`src/rtl/regfile_pkg.sv`:
```
// Shared constants and types for the register file.
// REGFILE_WRITE_BYPASS_EN enables write-through forwarding on reads.
package regfile_pkg;

  localparam int DATA_WIDTH = 32;
  localparam int ADDR_WIDTH = 5;
  localparam int NUM_REGS   = 2 ** ADDR_WIDTH;
  localparam int ZERO_REG   = 0;

`ifdef REGFILE_WRITE_BYPASS_EN
  localparam bit BYPASS_EN = 1'b1;
`else
  localparam bit BYPASS_EN = 1'b0;
`endif

  typedef logic [ADDR_WIDTH-1:0] reg_addr_t;
  typedef logic [DATA_WIDTH-1:0] reg_data_t;

endpackage

```
`src/rtl/reg_file_read_port.sv`:
```
// One combinational read port: decode, zero forcing, bypass mux.
// Bypass is compiled in when REGFILE_WRITE_BYPASS_EN is defined.
module reg_file_read_port
  import regfile_pkg::*;
#(
  parameter int DW = DATA_WIDTH,
  parameter int AW = ADDR_WIDTH,
  parameter int NR = 2 ** AW
) (
  input  logic                  rst_n,
  input  logic                  we,
  input  logic [AW-1:0]         wa,
  input  logic [DW-1:0]         wd,
  input  logic [AW-1:0]         ra,
  input  logic [NR-1:1][DW-1:0] regs,
  output logic [DW-1:0]         rd
);

  logic hit;

  // Forwarding hit: live write to the address being read.
  always_comb begin
    hit = 1'b0;
    if (BYPASS_EN && rst_n && we
        && (wa != AW'(ZERO_REG))
        && (ra == wa))
      hit = 1'b1;
  end

  // Select zero, forwarded data or stored entry.
  always_comb begin
    rd = '0;
    unique case (1'b1)
      (ra == AW'(ZERO_REG)): rd = '0;
      hit:                   rd = wd;
      default:               rd = regs[ra];
    endcase
  end

endmodule

```
`src/rtl/reg_file.sv`:
```
// 32x32 register file, two async reads, one sync write.
// REGFILE_WRITE_BYPASS_EN enables write-through forwarding on reads.
module reg_file
  import regfile_pkg::*;
#(
  parameter int DATA_WIDTH = regfile_pkg::DATA_WIDTH,
  parameter int ADDR_WIDTH = regfile_pkg::ADDR_WIDTH
) (
  input  logic                  clk,
  input  logic                  rst_n,
  input  logic                  we,
  input  logic [ADDR_WIDTH-1:0] wa,
  input  logic [DATA_WIDTH-1:0] wd,
  input  logic [ADDR_WIDTH-1:0] ra1,
  input  logic [ADDR_WIDTH-1:0] ra2,
  output logic [DATA_WIDTH-1:0] rd1,
  output logic [DATA_WIDTH-1:0] rd2
);

  localparam int NR = 2 ** ADDR_WIDTH;

  logic [NR-1:1][DATA_WIDTH-1:0] regs;

  // Storage update; reset wins, entry 0 is never stored.
  always_ff @(posedge clk) begin
    if (!rst_n) begin
      regs <= '0;
    end else if (we && (wa != ADDR_WIDTH'(ZERO_REG))) begin
      regs[wa] <= wd;
    end
  end

  reg_file_read_port #(
    .DW(DATA_WIDTH),
    .AW(ADDR_WIDTH),
    .NR(NR)
  ) u_rp1 (
    .rst_n(rst_n),
    .we   (we),
    .wa   (wa),
    .wd   (wd),
    .ra   (ra1),
    .regs (regs),
    .rd   (rd1)
  );

  reg_file_read_port #(
    .DW(DATA_WIDTH),
    .AW(ADDR_WIDTH),
    .NR(NR)
  ) u_rp2 (
    .rst_n(rst_n),
    .we   (we),
    .wa   (wa),
    .wd   (wd),
    .ra   (ra2),
    .regs (regs),
    .rd   (rd2)
  );

endmodule

```
`config.mk`:
```
export PLATFORM = asap7
export DESIGN_NAME = reg_file
export DESIGN_NICKNAME = d
export VERILOG_FILES = /design/src/rtl/regfile_pkg.sv /design/src/rtl/reg_file_read_port.sv /design/src/rtl/reg_file.sv
export SDC_FILE = /design/constraint.sdc
export NUM_CORES = 2
export LEC_CHECK = 0
export BUFFER_PORTS_ARGS = -buffer_cell BUFx2_ASAP7_75t_R
export CAP_MARGIN = 20
export CORE_MARGIN = 1
export CORE_UTILIZATION = 52
export CORNER = BC
export DETAILED_ROUTE_END_ITERATION = 8
export PLACE_DENSITY_LB_ADDON = 0.2
export SLEW_MARGIN = 20
export SYNTH_ARGS = -nofsm -noshare
export SYNTH_HDL_FRONTEND = slang
export SYNTH_HIERARCHICAL = 1
export SYNTH_MINIMUM_KEEP_SIZE = 0
export SYNTH_SLANG_ARGS = --single-unit
```
`constraint.sdc`:
```
# times in ps, capacitances in fF
create_clock -name clk -period 360 [get_ports clk]
set_input_delay 54 -clock clk [delete_from_list [all_inputs] [get_ports clk]]
set_output_delay 54 -clock clk [all_outputs]
set_load 1 [all_outputs]
```
======== After elaboration in Yosys (flattened, before gate mapping) ========
Cells that the tools add are included.
storage, ports and cells
  register bits ........................... 992
  input port bits ......................... 50
  output and inout port bits .............. 64
  word-level logic and storage cells ...... 49
operators by class
  $lt $le $gt $ge ......................... 4
  mux-type cells .......................... 9
  reductions and logical operators ........ 5
operators by type and width
  operator                                                            count
  bitwise mux 992 bit                                                 1
  binary-select mux 32 bit (select 5 bit)                             2
  demux 32 bit (select 5 bit)                                         1
  2-to-1 mux 32 bit                                                   5
  < comparator 5 x 6 -> 1 bit (second input constant)                 3
  zero test 5 bit                                                     2
  greater-or-equal comparator 5 x 1 -> 1 bit (second input constant)  1
  nonzero test 5 bit                                                  1
  logical AND 1 bit                                                   2

======== Logic depth before layout (Yosys ltp) ========
  depth in word-level cells ............... 5
  depth in mapped cells ................... 9
  mapped depth without buffers ............ 6

======== Hierarchy ========
Netlist, hierarchy kept.
by module, submodules not included
  module              times used  cells an instance  area an instance (um^2)  sequential area each (um^2)
  reg_file            1           4455               572.950                  289.267
  reg_file_read_port  2           1708               166.679                  0.000

======== Worst setup path after synthesis ========
Ideal clock, no wire load.
  kind .................................... input to output
  start ................................... input ra1[2]
  end ..................................... output rd1[25]
  data arrival time ....................... 197.5 ps
  required time ........................... 306.0 ps
  path slack .............................. 108.5 ps
  stages .................................. 8
  path buffers ............................ 3
  path through ............................ BUFx4f > INVx3 > BUFx3 > BUFx2 > OA211x2 > OR3x1 > AOI221x1 > AO31x2
on the way
  word-level cells in the longest chain between the ends .. 3
  elaborated cells on any way between the ends .. 4
  classes of those cells .................. mux: 3; reduce/logical: 1
RTL lines
  item                                     RTL line                  text
  from (decl)                              reg_file.sv:14            input logic [ADDR_WIDTH-1:0] ra1,
  binary-select mux 32 bit (select 5 bit)  reg_file_read_port.sv:36  default: rd = regs[ra];
  2-to-1 mux 32 bit (not written as such)  reg_file_read_port.sv:36
  2-to-1 mux 32 bit (*)                    reg_file_read_port.sv:33  unique case (1'b1)
  to (decl)                                reg_file.sv:16            output logic [DATA_WIDTH-1:0] rd1,
Mark *: on every way between the ends. The rest lies on a longest branch, timed or not. The select of a mux whose other input is x is not followed.

======== Worst setup path after layout ========
  start ................................... input ra1[0]
  end ..................................... output rd1[6]
Same word-level chain as after synthesis.

==> results.md <==
* Status: finished, violations left
* Violated checks: negative setup slack
* Critical path endpoint category: primary output
* CTS buffer count at between 50 and 60
* WHS at 10.1 ps
* CTS max path bufs at 3
* Sequential power share at 48.1%
* CTS sink cnt at 992
* Final core utilization at 53.1%
* Starting Density at between 50% and 60%
* Synth warn at 34
* Net Sw Frac at approximately 27%
* Crit start category: input port
* Number of library cell types mapped by synthesis at 24
* Setup violators final at 7
* Worst-path maximum fanout at 51
* Proportion of netlist area held by the largest area contributor at 31.9%
* Leakage at about 0.62 µW
* Int Pwr at 6480 µW
* Final Max Slew Viols at 0
* Worst Skew at 0 ps
* CORE AREA at between 1500 and 2000 µm²
* Fill cells at about 8900
* Die H at about 44 µm
* Worst path max stage delay at 39 ps
* Area Overhead vs Synth at 1.49%
* Clock power frac at 38.2%
* DP Worst Slack at approximately 24 ps
* Rel. slew slack at about an eighth
* Synth Register Bits at 992
* Total die area at 1910 µm²
* Final worst slack at -5.84 ps
* IR drop worst, VDD at 5960 µV
* Via count at 73000
* Unrepaired setup endpoints after global routing: false
* N_diodes at 0
* Max Freq at 2730 MHz
* CP dominant cell by count: AO21x1
* Chip Width at 43.7 µm
* Cell Chain, Critical Path: BUFx8 -> INVx6 -> BUFx6f -> AO21x1 -> AO221x1 -> AO21x1 -> AO31x2 -> BUFx2
* CTS tree: done
* Hold Vio Cnt, Final at 0
* Ports at 114
* Share of layout cells above drive strength 1 at 36.1%
* Drt drc at 0
* CP required at 306 ps
* Setup bufs post-CTS at 0
* Crit path DAT at 312 ps
* Gate count after technology mapping at between 7000 and 8000
* Largest registers: regs: 992 flops
* Root buffer cell: BUFx8
* Switching Power at 2400 µW
* Gpl congestion at roughly 0.61
* Mapped Nets at 7921
* # rows at 154
* Seq/Total Area, Yosys at around a third
* Final critical-path required period at 366 ps
* Min-Delay Path Class: input port to flip-flop
* GRT Util Overall at 16.4%
* Tcrit/Tclk final at 102%
* Fin nets at approximately 7500
* Clock Latency Late Sink at about 85 ps
* Vias per cell at 9.22
* First-iteration detailed-routing DRC count at 1851
* Max-Cap Viols at 0
* Largest net degree at the start of global routing at between 100 and 150
* Max reg flops at ~990
* Worst-path clk slew at 22 ps
* Slew @ Worst Pin at 282 ps
* HPWL Detailed at 16.8 mm
* Htree depth at 2
* Multi-input gate area at approximately 500 µm²
* Grt ovf at 0
* Vias in the first global route at between 60000 and 70000
* Synth area leaders: DFFHQNx1 32%, OA211x2 16%, NAND2x1 11%
* Reg with most FFs: regs
* Drt wl/cell at between 3 and 4 µm
* P per Cell Area at 9650 nW/µm²
* Antenna-violating nets left at 0
* Reg area at 289 µm²
* Kind of critical path: input port to primary output
* Mapped Avg Cell Area at 0.115 µm²
* DRT Wirelength at 27.2 mm
* First-pass GRT wire length at just under 40 mm
* Comb power frac at 13.8%
* Port Buffers at 113
* Crit-path slowest cell: BUFx6f
* Area leader, netlist: DFFHQNx1
* DR pass1 iterations at 5
* Synth Cell Area at between 900 and 1000 µm²
[layout by cell type (no fill, tap or decap), types with 50 or more instances in the layout]
cell type | synthesis | routed
AND2x2 | 711 | 709
NAND2x1 | 1093 | 1091
DFFHQNx1 | 992 | 992
BUFx6f | 6 | 114
AO21x1 | 837 | 837
OA21x2 | 64 | 64
OA211x2 | 1247 | 1247
AO22x1 | 64 | 64
BUFx3 | 140 | 162
INVx1 | 1258 | 1252
AOI221x1 | 192 | 192
OR3x1 | 256 | 252
AO31x2 | 64 | 64
AO221x1 | 128 | 128
BUFx2 | 680 | 115
OR2x2 | 97 | 97
BUFx16f | 0 | 50
[worst max-delay path, delay by kind of cell]
kind | cells | cell delay (ps)
AO/OA/AOI/OAI | 4 | 88
buffers and inverters | 4 | 99
[layout make-up]
class	instances	share of cell area (%)
clock buffers	82	2.42
flip-flops and latches	992	31.4
multi-input cells	4787	54.3
clock inverters	15	0.208
repair buffers	391	4.36
well taps	386	1.22
inverters	1264	6.05
[power by group through the flow]
stage	Clock (µW)	Combinational (µW)	Sequential, µW
after detailed placement	0	1190	4410
after global routing	3500	1250	4260
final	3390	1220	4270
after global placement	0	1190	4410
after CTS	3380	1200	4270
after floorplan	0	970	4410
[cell families (layout without fill, tap and decap cells)]
family	Yosys count	count (layout)	share of synthesized area, %
AOI/OAI and AO/OA	2596	2596	33.8
buffers and inverters	2092	1752	13.1
DFF	992	992	31.9
and+or+nand+nor	2191	2191	21.2
[repair_timing]
| action | 4_1_cts | 5_1_grt |
|---|---|---|
| hold buffers | 1 | 0 |
| endpoints found under the hold margin | 12 | 0 |
| gates resized for setup | 0 | 3 |
| endpoints found under the setup margin | 0 | 4 |
[cell usage after synthesis, drive strengths merged]
library cell,count
NAND2,1093
OA21,64
OR5,12
AO31,64
AOI221,192
OR3,256
AND2,713
DFFHQN,992
AO21,837
OR2,97
AO221,128
INV,1264
AND3,1
NOR2,6
OR4,13
BUF,828
OA211,1247
AO22,64
[final timing paths]
path             start   endpoint  slack, ps  cells past startpoint
max reg2reg  regs[530]  regs[530]        266                      3
max             ra1[0]     rd1[6]         -6                      8
min             wd[18]  regs[594]         10                      2
min reg2reg  regs[260]  regs[260]         52                      2
[routing by layer]
metal,routed length (µm),GRT usage (%)
M3,12800,33.1
M5,821,3.22
M2,9630,39.3
M7,5,0
M6,3,0
M4,3930,4.48
[per-stage QoR]
step                cells  total power [µW]  TNS, ps  area, µm²
floorplan            7871              5380        0        906
global placement     7818              5600        0        895
detailed placement   7818              5600        0        895
CTS                  7916              8850        0        919
global route         7917              9010        0        920
finish               7917              8870    -28.4        920
(Power assumes the default switching activity.)
